**config.mk**
```make
export PLATFORM = asap7
export DESIGN_NAME = fetch_stage_flat
export DESIGN_NICKNAME = d
export VERILOG_FILES = /design/src/rtl/fetch_stage_pkg.sv /design/src/rtl/fetch_stage_if.sv /design/src/rtl/fetch_stage_if_id_reg.sv /design/src/rtl/fetch_stage.sv /design/src/flat_wrapper.sv
export SDC_FILE = /design/constraint.sdc
export NUM_CORES = 1
export LEC_CHECK = 0
export BUFFER_PORTS_ARGS = -buffer_cell BUFx3_ASAP7_75t_R
export CORE_ASPECT_RATIO = 1.5
export CORE_MARGIN = 1
export CORE_UTILIZATION = 50
export CORNER = BC
export CTS_BUF_LIST = BUFx16f_ASAP7_75t_R
export CTS_CLUSTER_DIAMETER = 25
export CTS_CLUSTER_SIZE = 24
export DETAILED_ROUTE_END_ITERATION = 16
export PLACE_DENSITY = 0.81
export SYNTH_ARGS = -nofsm -noshare
export SYNTH_HDL_FRONTEND = slang
export SYNTH_SLANG_ARGS = --single-unit
export TNS_END_PERCENT = 1
```
**constraint.sdc**
```tcl
# times in ps, capacitances in fF
create_clock -name clk -period 369 [get_ports clk]
set_input_delay 55.35 -clock clk [delete_from_list [all_inputs] [get_ports clk]]
set_output_delay 55.35 -clock clk [all_outputs]
set_load 2 [all_outputs]
```
**src/rtl/fetch_stage_pkg.sv**
```systemverilog
// Shared types for the RV32I fetch stage: FSM states, opcode map, IF/ID payload.
package fetch_stage_pkg;

  localparam int unsigned XLEN = 32;
  localparam logic [XLEN-1:0] RV32I_NOP = 32'h0000_0013;

  typedef enum logic [1:0] {
    REQ,
    WAIT,
    DRAIN
  } fetch_state_t;

  typedef enum logic [6:0] {
    op_lui   = 7'b0110111,
    op_auipc = 7'b0010111,
    op_jal   = 7'b1101111,
    op_jalr  = 7'b1100111,
    op_br    = 7'b1100011,
    op_load  = 7'b0000011,
    op_store = 7'b0100011,
    op_imm   = 7'b0010011,
    op_reg   = 7'b0110011,
    op_csr   = 7'b1110011
  } rv32i_opcode_t;

  typedef struct packed {
    logic            valid;
    logic [XLEN-1:0] pc;
    logic [XLEN-1:0] instr;
  } if_id_t;

  // Redirect targets are forced onto a word boundary rather than trapping.
  function automatic logic [XLEN-1:0] align_word(input logic [XLEN-1:0] a);
    return a & ~XLEN'(3);
  endfunction

endpackage

```
**src/rtl/fetch_stage_if.sv**
```systemverilog
// Instruction-memory read handshake between the fetch stage and I-memory.
interface fetch_stage_if;
  import fetch_stage_pkg::*;

  logic            imem_read;
  logic [XLEN-1:0] imem_address;
  logic [XLEN-1:0] imem_rdata;
  logic            imem_resp;

  modport master (output imem_read, imem_address, input imem_rdata, imem_resp);
  modport slave  (input imem_read, imem_address, output imem_rdata, imem_resp);

endinterface

```
**src/rtl/fetch_stage_if_id_reg.sv**
```systemverilog
// One-entry IF/ID payload register; load wins over flush, flush only kills valid.
module fetch_stage_if_id_reg
  import fetch_stage_pkg::*;
(
  input  logic   clk,
  input  logic   rst,
  input  logic   load,
  input  logic   flush,
  input  if_id_t d,
  output if_id_t q
);

  always_ff @(posedge clk) begin
    if (rst) begin
      q <= '{valid: 1'b0, pc: '0, instr: RV32I_NOP};
    end else if (load) begin
      q <= d;
    end else if (flush) begin
      q.valid <= 1'b0;
    end
  end

endmodule

```
**src/rtl/fetch_stage.sv**
```systemverilog
// IF stage: owns the PC, runs the I-memory handshake and feeds the IF/ID register
// through a one-entry skid buffer.
module fetch_stage
  import fetch_stage_pkg::*;
#(
  parameter logic [XLEN-1:0] RESET_PC = 32'h0000_0060
) (
  input  logic            clk,
  input  logic            rst,
  fetch_stage_if.master   imem,
  input  logic            stall_i,
  input  logic            redirect_i,
  input  logic [XLEN-1:0] redirect_pc_i,
  output logic            if_valid_o,
  output logic [XLEN-1:0] if_pc_o,
  output logic [XLEN-1:0] if_instr_o,
  output rv32i_opcode_t   if_opcode_o,
  output logic [2:0]      if_funct3_o,
  output logic [6:0]      if_funct7_o
);

  fetch_state_t    state_q, state_d;
  logic [XLEN-1:0] pc_q, pc_d;
  logic [XLEN-1:0] tgt_q, tgt_d;
  logic [XLEN-1:0] target;
  logic            out_free;

  if_id_t fetched, ifid_d, ifid_q, skid_q;
  logic   ifid_load, ifid_flush, skid_load, skid_flush;

  fetch_stage_if_id_reg u_ifid (
    .clk   (clk),
    .rst   (rst),
    .load  (ifid_load),
    .flush (ifid_flush),
    .d     (ifid_d),
    .q     (ifid_q)
  );

  fetch_stage_if_id_reg u_skid (
    .clk   (clk),
    .rst   (rst),
    .load  (skid_load),
    .flush (skid_flush),
    .d     (fetched),
    .q     (skid_q)
  );

  always_ff @(posedge clk) begin
    if (rst) begin
      state_q <= REQ;
      pc_q    <= RESET_PC;
      tgt_q   <= '0;
    end else begin
      state_q <= state_d;
      pc_q    <= pc_d;
      tgt_q   <= tgt_d;
    end
  end

  always_comb begin
    state_d    = state_q;
    pc_d       = pc_q;
    tgt_d      = tgt_q;
    ifid_load  = 1'b0;
    ifid_flush = 1'b0;
    skid_load  = 1'b0;
    skid_flush = 1'b0;
    target     = align_word(redirect_pc_i);
    out_free   = !ifid_q.valid || !stall_i;
    fetched    = '{valid: 1'b1, pc: pc_q, instr: imem.imem_rdata};
    ifid_d     = fetched;

    // Consumer drains IF/ID; a load below takes priority inside the register.
    if (ifid_q.valid && !stall_i) ifid_flush = 1'b1;

    unique case (state_q)
      REQ: begin
        if (imem.imem_resp) begin
          if (redirect_i) begin
            pc_d = target;
          end else if (out_free) begin
            ifid_load = 1'b1;
            pc_d      = pc_q + XLEN'(4);
          end else begin
            skid_load = 1'b1;
            pc_d      = pc_q + XLEN'(4);
            state_d   = WAIT;
          end
        end else if (redirect_i) begin
          tgt_d   = target;
          state_d = DRAIN;
        end
      end
      WAIT: begin
        if (redirect_i) begin
          skid_flush = 1'b1;
          pc_d       = target;
          state_d    = REQ;
        end else if (!stall_i) begin
          ifid_load  = 1'b1;
          ifid_d     = skid_q;
          skid_flush = 1'b1;
          state_d    = REQ;
        end
      end
      DRAIN: begin
        // The in-flight read must complete; its data is discarded.
        if (imem.imem_resp) begin
          pc_d    = redirect_i ? target : tgt_q;
          state_d = REQ;
        end else if (redirect_i) begin
          tgt_d = target;
        end
      end
      default: state_d = REQ;
    endcase

    if (redirect_i) begin
      ifid_load  = 1'b0;
      ifid_flush = 1'b1;
    end
  end

  // Read is gated by rst directly so an abandoned request drops in the reset cycle.
  assign imem.imem_read    = !rst && (state_q != WAIT);
  assign imem.imem_address = pc_q;

  assign if_valid_o  = ifid_q.valid;
  assign if_pc_o     = ifid_q.pc;
  assign if_instr_o  = ifid_q.instr;
  assign if_opcode_o = rv32i_opcode_t'(ifid_q.instr[6:0]);
  assign if_funct3_o = ifid_q.instr[14:12];
  assign if_funct7_o = ifid_q.instr[31:25];

endmodule
```
**src/flat_wrapper.sv**
```systemverilog
// flat-port wrapper written by rule: the top's interface ports become plain ports
module fetch_stage_flat import fetch_stage_pkg::*;
#(
  parameter logic [XLEN-1:0] RESET_PC = 32'h0000_0060
)
  (clk, rst, stall_i, redirect_i, redirect_pc_i, if_valid_o, if_pc_o, if_instr_o, if_opcode_o, if_funct3_o, if_funct7_o, imem_imem_read, imem_imem_address, imem_imem_rdata, imem_imem_resp);
  fetch_stage_if imem_i ();
  input  logic clk;
  input  logic rst;
  input  logic stall_i;
  input  logic redirect_i;
  input  logic [XLEN-1:0] redirect_pc_i;
  output logic if_valid_o;
  output logic [XLEN-1:0] if_pc_o;
  output logic [XLEN-1:0] if_instr_o;
  output rv32i_opcode_t if_opcode_o;
  output logic [2:0] if_funct3_o;
  output logic [6:0] if_funct7_o;
  output wire logic [$bits(imem_i.imem_read)-1:0] imem_imem_read;
  output wire logic [$bits(imem_i.imem_address)-1:0] imem_imem_address;
  input wire logic [$bits(imem_i.imem_rdata)-1:0] imem_imem_rdata;
  input wire logic [$bits(imem_i.imem_resp)-1:0] imem_imem_resp;
  assign imem_imem_read = imem_i.imem_read;
  assign imem_imem_address = imem_i.imem_address;
  assign imem_i.imem_rdata = imem_imem_rdata;
  assign imem_i.imem_resp = imem_imem_resp;
  fetch_stage #(.RESET_PC(RESET_PC)) u_core (.clk(clk), .rst(rst), .imem(imem_i), .stall_i(stall_i), .redirect_i(redirect_i), .redirect_pc_i(redirect_pc_i), .if_valid_o(if_valid_o), .if_pc_o(if_pc_o), .if_instr_o(if_instr_o), .if_opcode_o(if_opcode_o), .if_funct3_o(if_funct3_o), .if_funct7_o(if_funct7_o));
endmodule
```
==> results of run 1 <==
==> final timing paths <==
path	start	end	slack [ps]
worst max-delay path	u_core.state_q[0]	imem_imem_read	76
worst min-delay path	redirect_pc_i[27]	u_core.tgt_q[27]	26
worst max register to register	u_core.state_q[0]	u_core.u_ifid.q[57]	88
worst min register to register	u_core.u_ifid.q[16]	u_core.u_ifid.q[16]	40
==> metal layers <==
| metal | wire length [um] | part of all wire | vias up |
|---|---|---|---|
| M2 | 1110 | 0.35 | 5741 |
| M1 | - | - | 4064 |
| M4 | 344 | 0.11 | 106 |
| M6 | 1 | 0.00032 | 0 |
| M3 | 1610 | 0.51 | 690 |
| M5 | 109 | 0.034 | 4 |
| M7 | 0 | 0 | - |
==> cells by family after synthesis <==
family / count (synthesis)
AO/OA/AOI/OAI: 362
XOR/XNOR: 5
buffers and inverters: 240
flip-flops: 196
AND/OR/NAND/NOR: 292
==> worst max-delay path: cells and delay by family (launching register included) <==
| family | cells | cell delay [ps] |
|---|---|---|
| flip-flops | 1 | 68 |
| AND/OR/NAND/NOR | 2 | 39 |
| buffers and inverters | 3 | 79 |
==> power groups by stage <==
| stage | clock (mW) | sequential [mW] | combinational (mW) |
|---|---|---|---|
| floorplan | 0 | 0.908 | 0.223 |
| global placement | 0 | 0.916 | 0.307 |
| detailed placement | 0 | 0.916 | 0.310 |
| CTS | 0.837 | 0.894 | 0.311 |
| global route | 0.863 | 0.896 | 0.325 |
| finish | 0.831 | 0.895 | 0.310 |
==> layout by cell type (no fill, tap or decap), types with 16 or more instances in the layout <==
cell and n:
BUFx16f_ASAP7_75t_R 20, OA211x2_ASAP7_75t_R 171, BUFx3_ASAP7_75t_R 197, INVx1_ASAP7_75t_R 122
OR3x1_ASAP7_75t_R 25, NAND2x1_ASAP7_75t_R 187, AOI211x1_ASAP7_75t_R 66, AO21x1_ASAP7_75t_R 32
OAI21x1_ASAP7_75t_R 25, AO32x1_ASAP7_75t_R 16, DFFHQNx1_ASAP7_75t_R 196
==> cell type report <==
class                           instances  area [um^2]
Inverter                              122         5.37
Fill cell                            1409          118
Sequential cell                       196         57.2
Timing Repair Buffer                  202         18.0
Clock buffer                           20         6.42
Tap cell                              152         4.43
Clock inverter                         11        0.656
Multi-Input combinational cell        659         73.7
==> flip-flops by register name, indices dropped and copies added, names as in the netlist <==
name	count
u_core.u_skid.q	65
u_core.tgt_q	32
u_core.u_ifid.q	65
u_core.imem.imem_address	32
u_core.state_q	2
==> per-stage QoR <==
step | utilization | worst slack (ps) | hold WS [ps] | cells | instance area (um^2)
final | 0.584 | 75.7 | 26.4 | 1362 | 166
after CTS | 0.584 | 72.7 | 23.1 | 1362 | 166
after global placement | 0.559 | 99.3 | 40.2 | 1331 | 159
after global routing | 0.584 | 65.0 | 22.4 | 1362 | 166
after detailed placement | 0.559 | 99.8 | 40.0 | 1331 | 159
after floorplan | - | 144 | 39.0 | 1095 | 145
==> qor.txt, run 1 <==
OUTCOME
-------------------------------------------------------------------------------------------
Outcome                                                                           completed

CELLS AND AREA
-------------------------------------------------------------------------------------------
Post-layout nets                                                                      1,267
Synthesis-to-layout area growth                                                       14.4%
Share of layout cells above drive strength 1                                          0.375
Diodes inserted                                                                           0

SYNTH
-------------------------------------------------------------------------------------------
Cell type contributing the most total cell area after synthesis                DFFHQNx1_ASAP7_75t_R
Most instantiated cells after synthesis                                        DFFHQNx1_ASAP7_75t_R, NAND2x1_ASAP7_75t_R, OA211x2_ASAP7_75t_R
Dominant combinational cell family by area after synthesis                     compound AO/OA/AOI/OAI gates
Cell area after synthesis                                                          145 um^2
Synthesized-area fraction occupied by adder cells                                         0
Area contributors post-synth                                                   DFFHQNx1_ASAP7_75t_R, OA211x2_ASAP7_75t_R, NAND2x1_ASAP7_75t_R, AOI211x1_ASAP7_75t_R, BUFx2_ASAP7_75t_R
Compound-cell area share of the yosys netlist                                         0.320
Simple-Gate Fraction of Synth Area                                                    0.183
Xor/xnor share of the synthesized area                                              0.00553
Avg Synthesized Cell Area                                                        0.132 um^2
Leading cell type by number of instances after synthesis                       DFFHQNx1_ASAP7_75t_R
Number of synthesis warnings                                                              1
Synth Net Count                                                                       1,164
Synth top area share                                                                  0.394
Synth async-reset ratio                                                                   0
Main flop type after synthesis                                                 DFFHQNx1_ASAP7_75t_R
Synthesized netlist cell count                                                        1,095
Seq/Total Area, Yosys                                                                 0.394
Post-synth cell types                                                                    35
Synth Register Bits                                                                     196

GLOBAL ROUTE
-------------------------------------------------------------------------------------------
M3 Usage GRT                                                                          0.217
Gr ovfl total                                                                             0
M4 GRT Util                                                                          0.0314
Global-route usage over all layers                                                    0.106
Most congested layer reported by global routing                                          M2
Number of global-route vias before repair                                             9,732
Global-route wire length before repair                                              4.99 mm
M2 layer usage reported by global route                                               0.234
Maximum number of pins on one net before global-route repair                             86

TIMING
-------------------------------------------------------------------------------------------
Hold violation count in the final report                                                  0
RSZ-0062 raised after global routing                                                     no
Shortest period the worst path allows                                                293 ps
Fin Setup TNS                                                                          0 ps
Worst-case clock skew                                                               8.22 ps
Max_slew headroom                                                                     0.393
Post-route clock period utilization                                                   0.795
Slew @ Worst Pin                                                                     194 ps
Final-report max-slew violation count                                                     0
Number of setup violations in the final report                                            0
Top achievable clock speed                                                         3.41 GHz

CLOCK NETWORK
-------------------------------------------------------------------------------------------
# resized after CTS                                                                       0
Clock network latency to the later pin of the worst-skew pair                         51 ps
Maximum buffer depth of the clock tree                                                    2
CTS Root Cell                                                                  BUFx16f_ASAP7_75t_R
CTS clock-pin slew for the worst setup and hold paths                                 11 ps
Number of buffers added for setup after CTS                                               0
CTS tree                                                                               done
Total number of clock tree sinks                                                        196
Hold_buf cts                                                                              0
Total clock buffers created by CTS                                                       17
CTS HTree Levels                                                                          4

SETUP PATH
-------------------------------------------------------------------------------------------
Peak per-stage delay on the critical path                                             68 ps
Cell seen most often among critical-path stages                                BUFx3_ASAP7_75t_R
Critical-path cell list                                                        INVx1, BUFx3, AND2x2, NOR2x1, BUFx3
Reg2Reg Depth                                                                             5
Arr. time, crit path                                                                 238 ps
Category of the worst setup path capture point                                   output pin
Worst Setup Path Type                                                            reg -> out
Critical path required time                                                          314 ps
Worst Path Max Fanout                                                                    15
Nature of the critical path startpoint                                             register
Critical-path cell with the highest stage delay                                DFFHQNx1_ASAP7_75t_R

POWER
-------------------------------------------------------------------------------------------
Pwr/cell area                                                                  12,300 nW/um^2
Worst-case vdd ir drop                                                              6.29 mV
Combinational cell fraction of total power                                            0.152
Clock power share                                                                     0.408
Cell internal power dissipation                                                     1.51 mW
Fraction of power consumed by sequential logic                                        0.439
Sw Pwr                                                                             0.521 mW
Final Power                                                                         2.04 mW
Sw Share                                                                              0.256
Leakage dissipation                                                                 99.5 nW

DETAILED ROUTING
-------------------------------------------------------------------------------------------
Number of design-rule violations left by the first detailed-router iteration            233
Via-to-Cell Ratio                                                                      7.79
Antenna violation net count after detailed routing                                        0
Total wirelength of the detailed-routed design                                      3.17 mm
Routed WL per cell                                                                  2.33 um
Drt first pass iters                                                                      4
Number of design rule violations left after detail routing                                0
Detailed-route via count                                                             10,600

FLOORPLANNING
-------------------------------------------------------------------------------------------
Area of the die                                                                    363 um^2
Chip Height                                                                         22.8 um
Rows                                                                                     76
Total core area                                                                    284 um^2
Die boundary width                                                                  15.9 um
Initial cell density of the core                                                      0.511
Ports placed on the boundary                                                            184

FLOW RUN
-------------------------------------------------------------------------------------------
Max-cap violations                                                                        0

HOLD PATH
-------------------------------------------------------------------------------------------
Number of cells on the worst hold path                                                    2
Worst hold-check path type                                                        in -> reg

PLACEMENT
-------------------------------------------------------------------------------------------
Number of buffer cells added on primary ports                                           181
Half-perimeter wire length of the detailed placement result                         2.22 mm
Global placer's final weighted congestion                                             0.578

(Power assumes the default switching activity.)
==> inputs of run 2 (changes only) <==
- clock period: 369 -> 270 ps (I/O delays scaled with it)
==> run 2 against run 1 <==
Clock skew is 0.51 ps higher. Via count up 0.59%. Routed wire length increased by 0.22%. Register-to-register slack lost 65 ps. Non-clock buffer count rose by 12. Flip-flop and latch count stayed put. Worst hold slack got worse by 18 ps.
==> qor.txt, run 2 (synthesized netlist as in run 1, its figures left out) <==
TIMING
-------------------------------------------------------------------------------------------
Top achievable clock speed                                                         4.00 GHz
Slew @ Worst Pin                                                                     132 ps   -62.2 ps
Shortest period the worst path allows                                                250 ps
Tightest hold margin                                                                8.36 ps   -18.0 ps
Final-report max-slew violation count                                                     0   unchanged
Fin Setup TNS                                                                          0 ps   unchanged
Post-route clock period utilization                                                   0.926
RSZ-0062 raised after global routing                                                     no
Hold violation count in the final report                                                  0   unchanged
Number of setup violations in the final report                                            0   unchanged
Max_slew headroom                                                                     0.587   +0.194
Worst-case clock skew                                                               8.73 ps   +0.512 ps

DETAILED ROUTING
-------------------------------------------------------------------------------------------
Drt first pass iters                                                                      4   unchanged
Number of design rule violations left after detail routing                                0   unchanged
Antenna violation net count after detailed routing                                        0   unchanged
Via-to-Cell Ratio                                                                      7.76   -0.36%
Detailed-route via count                                                             10,700   +0.59%
Number of design-rule violations left by the first detailed-router iteration            265   +14%
Routed WL per cell                                                                  2.31 um   -0.73%
Total wirelength of the detailed-routed design                                      3.18 mm   +0.22%

GLOBAL ROUTE
-------------------------------------------------------------------------------------------
Global-route wire length before repair                                              5.05 mm   +1.2%
Number of global-route vias before repair                                            10,100   +3.3%
Maximum number of pins on one net before global-route repair                             65   -24%
Gr ovfl total                                                                             0   unchanged
Global-route usage over all layers                                                    0.107   +0.000863

PLACEMENT
-------------------------------------------------------------------------------------------
Number of buffer cells added on primary ports                                           181   unchanged
Global placer's final weighted congestion                                             0.590   +2.2%
Placed Instances                                                                      1,343   +0.90%
Half-perimeter wire length of the detailed placement result                         2.28 mm   +2.8%

POWER
-------------------------------------------------------------------------------------------
Pwr/cell area                                                                  16,500 nW/um^2   +34%
Leakage dissipation                                                                  101 nW   +1.8%
Worst-case vdd ir drop                                                              7.01 mV   +11%

HOLD PATH
-------------------------------------------------------------------------------------------
Worst hold-check path type                                                        in -> reg

CELLS AND AREA
-------------------------------------------------------------------------------------------
Post-layout nets                                                                      1,279   +0.95%
Post-route non-filler standard cell count                                             1,375   +0.95%
Commonest non-fill, non-tap cells in the layout                                BUFx3_ASAP7_75t_R, DFFHQNx1_ASAP7_75t_R, NAND2x1_ASAP7_75t_R
Diodes inserted                                                                           0   unchanged
Synthesis-to-layout area growth                                                       15.2%
Share of layout cells above drive strength 1                                          0.382   +0.00664
Commonest non-fill, non-tap cell in the layout                                 BUFx3_ASAP7_75t_R
Largest regs                                                                   u_core.u_ifid.q: 65 flops, u_core.u_skid.q: 65 flops

FLOORPLANNING
-------------------------------------------------------------------------------------------
Rows                                                                                     76   unchanged
Die boundary width                                                                  15.9 um   unchanged
Total core area                                                                    284 um^2   unchanged
Area of the die                                                                    363 um^2   unchanged
Ports placed on the boundary                                                            184   unchanged
Chip Height                                                                         22.8 um   unchanged
Initial cell density of the core                                                      0.511   unchanged

CLOCK NETWORK
-------------------------------------------------------------------------------------------
Clock network latency to the later pin of the worst-skew pair                         52 ps   about the same
CTS tree                                                                               done
# resized after CTS                                                                       0   unchanged
Maximum buffer depth of the clock tree                                                    2   unchanged
CTS Root Cell                                                                  BUFx16f_ASAP7_75t_R
Total number of clock tree sinks                                                        196   unchanged
CTS clock-pin slew for the worst setup and hold paths                                 12 ps   about the same
Number of buffers added for setup after CTS                                               0   unchanged
Hold_buf cts                                                                              0   unchanged
CTS HTree Levels                                                                          4   unchanged
Total clock buffers created by CTS                                                       17   unchanged

SETUP PATH
-------------------------------------------------------------------------------------------
Worst Setup Path Type                                                            reg -> out
Arr. time, crit path                                                                 209 ps   -28 ps
Critical path required time                                                          230 ps   -84 ps
Worst Path Max Fanout                                                                     8   -7
Category of the worst setup path capture point                                   output pin
Nature of the critical path startpoint                                             register

OUTCOME
-------------------------------------------------------------------------------------------
Outcome                                                                           completed

FLOW RUN
-------------------------------------------------------------------------------------------
Max-cap violations                                                                        0   unchanged

## run 2: changes by cell type in the layout (fill, tap and decap cells not counted), sizes merged
cell / before / now
INV: 133 / 136
BUF: 222 / 232
## run 2: worst max-delay path, stage by stage, from the launching register on
cell,delay (ps)
DFFHQNx1_ASAP7_75t_R,55
INVx2_ASAP7_75t_R,24
BUFx3_ASAP7_75t_R,22
AND2x2_ASAP7_75t_R,26
NOR2x1_ASAP7_75t_R,10
BUFx3_ASAP7_75t_R,19
## run 2: through the flow
| step | area (um^2) | setup WS, ps | util | total power [mW] |
|---|---|---|---|---|
| after global placement | 160 | 38.2 | 0.564 | 1.67 |
| after detailed placement | 160 | 36.0 | 0.564 | 1.68 |
| final | 167 | 20.1 | 0.588 | 2.75 |
| after global routing | 167 | 11.9 | 0.588 | 2.82 |
| after floorplan | 145 | 48.9 | - | 1.54 |
| after CTS | 167 | 7.57 | 0.588 | 2.76 |
## run 2: path summary, 6_finish.rpt
check	from	to	slack, ps	cells past startpoint
worst min register to register	u_core.u_ifid.q[40]	u_core.u_ifid.q[40]	41	1
worst max-delay path	u_core.state_q[0]	imem_imem_read	20	5
worst max register to register	u_core.state_q[0]	u_core.u_ifid.q[25]	23	5
worst min-delay path	imem_imem_rdata[2]	u_core.u_skid.q[2]	8	2
## run 2: layer usage
metal | part of all wire | wire length [um] | GRT usage
M4 | 0.093 | 294 | 0.0302
M5 | 0.041 | 130 | 0.0384
M3 | 0.50 | 1600 | 0.218
M6 | 0 | 0 | 0
M2 | 0.36 | 1150 | 0.234
M7 | 0 | 0 | 0
## run 2: cell type report
class                   count  area [um^2]
clock buffers              18         5.77
clock inverters            14         1.06
fillers                  1458          117
inverters                 122         5.38
multi-input cells         659         73.7
flip-flops and latches    196         57.2
well taps                 152         4.43
repair buffers            214         19.4
## run 2: power by group
part / total [mW] / switching [mW] / internal [mW]
Combinational: 0.428 / 0.215 / 0.213
Sequential: 1.22 / 0.0502 / 1.17
Clock: 1.11 / 0.469 / 0.637
==> inputs of run 3 (changes only) <==
==> constraint.sdc (replaced) <==
# times in ps, capacitances in fF
create_clock -name clk -period 270 [get_ports clk]
set_input_delay 0 -clock clk [delete_from_list [all_inputs] [get_ports clk]]
set_output_delay 0 -clock clk [all_outputs]
set_load 2 [all_outputs]
==> run 3 against run 2 <==
Power rose by 1.2%. Routed wire length rose by 5.9%. Sequential share of layout area is 2.6 points lower. Die area unchanged. Register-to-register slack improved by 4 ps. Worst hold slack got worse by 5.3 ps. Count of clock-buffer cells in the layout unchanged. Critical endpoint is now u_core.imem.imem_address[19]. Highest routed layer unchanged.
==> qor.txt, run 3 (synthesized netlist as in run 1, its figures left out) <==
CLOCK NETWORK
-------------------------------------------------------------------------------------------
Clock network latency to the later pin of the worst-skew pair                         50 ps   -2 ps
Hold_buf cts                                                                            195   +195
CTS clock-pin slew for the worst setup and hold paths                                 11 ps   about the same
Maximum buffer depth of the clock tree                                                    2   unchanged
# resized after CTS                                                                       0   unchanged
CTS HTree Levels                                                                          4   unchanged
CTS tree                                                                               done
Number of buffers added for setup after CTS                                               0   unchanged
Total number of clock tree sinks                                                        196   unchanged
CTS Root Cell                                                                  BUFx16f_ASAP7_75t_R
Total clock buffers created by CTS                                                       17   unchanged

SETUP PATH
-------------------------------------------------------------------------------------------
Worst r2r dst                                                                  u_core.imem.imem_address[19]
Critical-path cell list                                                        OR5x1, OR4x2, OR5x1, OA21x2, AOI221x1
Reg2reg setup slack                                                                   27 ps   +4 ps
Peak per-stage delay on the critical path                                             56 ps   about the same
Arr. time, crit path                                                                 275 ps   +65 ps
Cell seen most often among critical-path stages                                OR5x1_ASAP7_75t_R
Worst Path Max Fanout                                                                    13   +5
Launch point of the worst reg-to-reg path                                      u_core.imem.imem_address[3]
Worst Setup Path Type                                                            reg -> reg
Category of the worst setup path capture point                                     register
Nature of the critical path startpoint                                             register
Critical path required time                                                          302 ps   +73 ps
Reg2Reg Depth                                                                             5   unchanged
Critical-path cell with the highest stage delay                                OR4x2_ASAP7_75t_R

CELLS AND AREA
-------------------------------------------------------------------------------------------
Diodes inserted                                                                           0   unchanged
Largest regs                                                                   u_core.u_ifid.q: 65 flops, u_core.u_skid.q: 65 flops
Cell area after layout                                                             181 um^2   +8.2%
Share of layout cells above drive strength 1                                          0.465   +0.0831
Commonest non-fill, non-tap cells in the layout                                BUFx3_ASAP7_75t_R, DFFHQNx1_ASAP7_75t_R, BUFx2_ASAP7_75t_R
Synthesis-to-layout area growth                                                       24.7%
Post-layout nets                                                                      1,471   +15%
Commonest non-fill, non-tap cell in the layout                                 BUFx3_ASAP7_75t_R

DETAILED ROUTING
-------------------------------------------------------------------------------------------
Number of design rule violations left after detail routing                                0   unchanged
Via-to-Cell Ratio                                                                      7.41   -4.6%
Detailed-route via count                                                             11,600   +8.6%
Drt first pass iters                                                                      4   unchanged
M3 Routed Length                                                                    1.75 mm   +9.4%
Total wirelength of the detailed-routed design                                      3.37 mm   +5.9%
Antenna violation net count after detailed routing                                        0   unchanged
Detailed-routing wirelength on M2                                                   1.17 mm   +0.95%
Routed WL per cell                                                                  2.15 um   -6.9%
M4 Routed Length                                                                     354 um   +20%
Number of design-rule violations left by the first detailed-router iteration            303   +14%

GLOBAL ROUTE
-------------------------------------------------------------------------------------------
Gr ovfl total                                                                             0   unchanged
Global-route usage over all layers                                                    0.112   +0.00535
Number of global-route vias before repair                                            10,800   +7.1%
Global-route wire length before repair                                              5.31 mm   +5.0%
Maximum number of pins on one net before global-route repair                             86   +32%

TIMING
-------------------------------------------------------------------------------------------
Fin Setup TNS                                                                          0 ps   unchanged
Max_slew headroom                                                                     0.278   -0.309
Post-route clock period utilization                                                   0.898   -0.0274
RSZ-0062 raised after global routing                                                     no
Number of setup violations in the final report                                            0   unchanged
Final-report max-slew violation count                                                     0   unchanged
Shortest period the worst path allows                                                243 ps   -7.38 ps
Top achievable clock speed                                                         4.12 GHz   +3.0%
Slew @ Worst Pin                                                                     231 ps   +98.8 ps
Hold violation count in the final report                                                  0   unchanged
Worst-case clock skew                                                               6.70 ps   -2.03 ps

FLOORPLANNING
-------------------------------------------------------------------------------------------
Initial cell density of the core                                                      0.511   unchanged
Ports placed on the boundary                                                            184   unchanged
Chip Height                                                                         22.8 um   unchanged
Rows                                                                                     76   unchanged
Die boundary width                                                                  15.9 um   unchanged
Area of the die                                                                    363 um^2   unchanged
Total core area                                                                    284 um^2   unchanged

PLACEMENT
-------------------------------------------------------------------------------------------
Half-perimeter wire length of the detailed placement result                         2.23 mm   -2.2%
Post-Place Cell Area                                                               160 um^2   -0.13%
Number of buffer cells added on primary ports                                           181   unchanged
Global placer's final weighted congestion                                             0.576   -2.5%

FLOW RUN
-------------------------------------------------------------------------------------------
Max-cap violations                                                                        0   unchanged

POWER
-------------------------------------------------------------------------------------------
Sw Share                                                                              0.263   -0.00347
Sw Pwr                                                                             0.733 mW   about the same
Leakage dissipation                                                                  110 nW   +9.1%
Fraction of power consumed by sequential logic                                        0.438   -0.005
Cell internal power dissipation                                                     2.05 mW   +1.7%
Pwr/cell area                                                                  15,400 nW/um^2   -6.5%
Clock power share                                                                     0.386   -0.015
Combinational cell fraction of total power                                            0.176   +0.020
Worst-case vdd ir drop                                                              7.57 mV   +8.0%

HOLD PATH
-------------------------------------------------------------------------------------------
HP Start                                                                       imem_imem_rdata[1]
Hold Path Sink                                                                 u_core.u_ifid.q[1]
Worst hold-check path type                                                        in -> reg
Number of cells on the worst hold path                                                    4   +2

OUTCOME
-------------------------------------------------------------------------------------------
Outcome                                                                           completed

## run 3: how the worst max path moves through the flow
| stage | start | end | depth (start not counted) |
|---|---|---|---|
| after floorplan | u_core.imem.imem_address[3] | u_core.imem.imem_address[31] | 7 |
| after global placement | u_core.state_q[1] | u_core.imem.imem_address[8] | 6 |
| after detailed placement | u_core.state_q[1] | u_core.imem.imem_address[8] | 6 |
| after CTS | u_core.imem.imem_address[3] | u_core.imem.imem_address[31] | 5 |
| after global routing | u_core.imem.imem_address[3] | u_core.imem.imem_address[31] | 5 |
| final | u_core.imem.imem_address[3] | u_core.imem.imem_address[19] | 5 |
## run 3: metrics by stage
stage / util / hold slack (ps) / setup slack [ps] / cells / power [mW]
final: 0.637 / 3.06 / 27.4 / 1565 / 2.79
after CTS: 0.637 / 0.465 / 26.5 / 1565 / 2.79
after global routing: 0.637 / 1.12 / 21.1 / 1565 / 2.85
after global placement: 0.564 / 22.4 / 38.5 / 1340 / 1.68
after floorplan: - / 11.1 / 48.9 / 1095 / 1.54
after detailed placement: 0.564 / 22.6 / 37.5 / 1340 / 1.68
## run 3: layout make-up
cell class	count	area, um^2
fill	1358	103
multi-input combinational	659	73.7
sequential	196	57.2
timing repair buffer	406	33.4
clock buffer	18	5.77
inverter	122	5.37
tap	152	4.43
clock inverter	12	0.787
## run 3: metal layers
metal  GRT usage  vias to the layer above  part of all wire
M3         0.240                      736              0.52
M2         0.238                     6269              0.35
M6             0                        0                 0
M4        0.0354                      113              0.11
M5        0.0294                        0             0.029
M7             0                        -                 0
M1             -                     4471                 -
## run 3: power by group through the flow
stage	clock network, mW	registers (mW)	logic, mW
after global placement	0	1.25	0.425
after floorplan	0	1.24	0.304
after CTS	1.08	1.22	0.488
after global routing	1.11	1.22	0.509
final	1.08	1.22	0.490
after detailed placement	0	1.25	0.428
## run 3: worst max-delay path, delay by kind of cell, from the launching register on
kind / cells / cell delay [ps]
AOI/OAI and AO/OA: 2 / 24
and+or+nand+nor: 3 / 144
DFF: 1 / 51
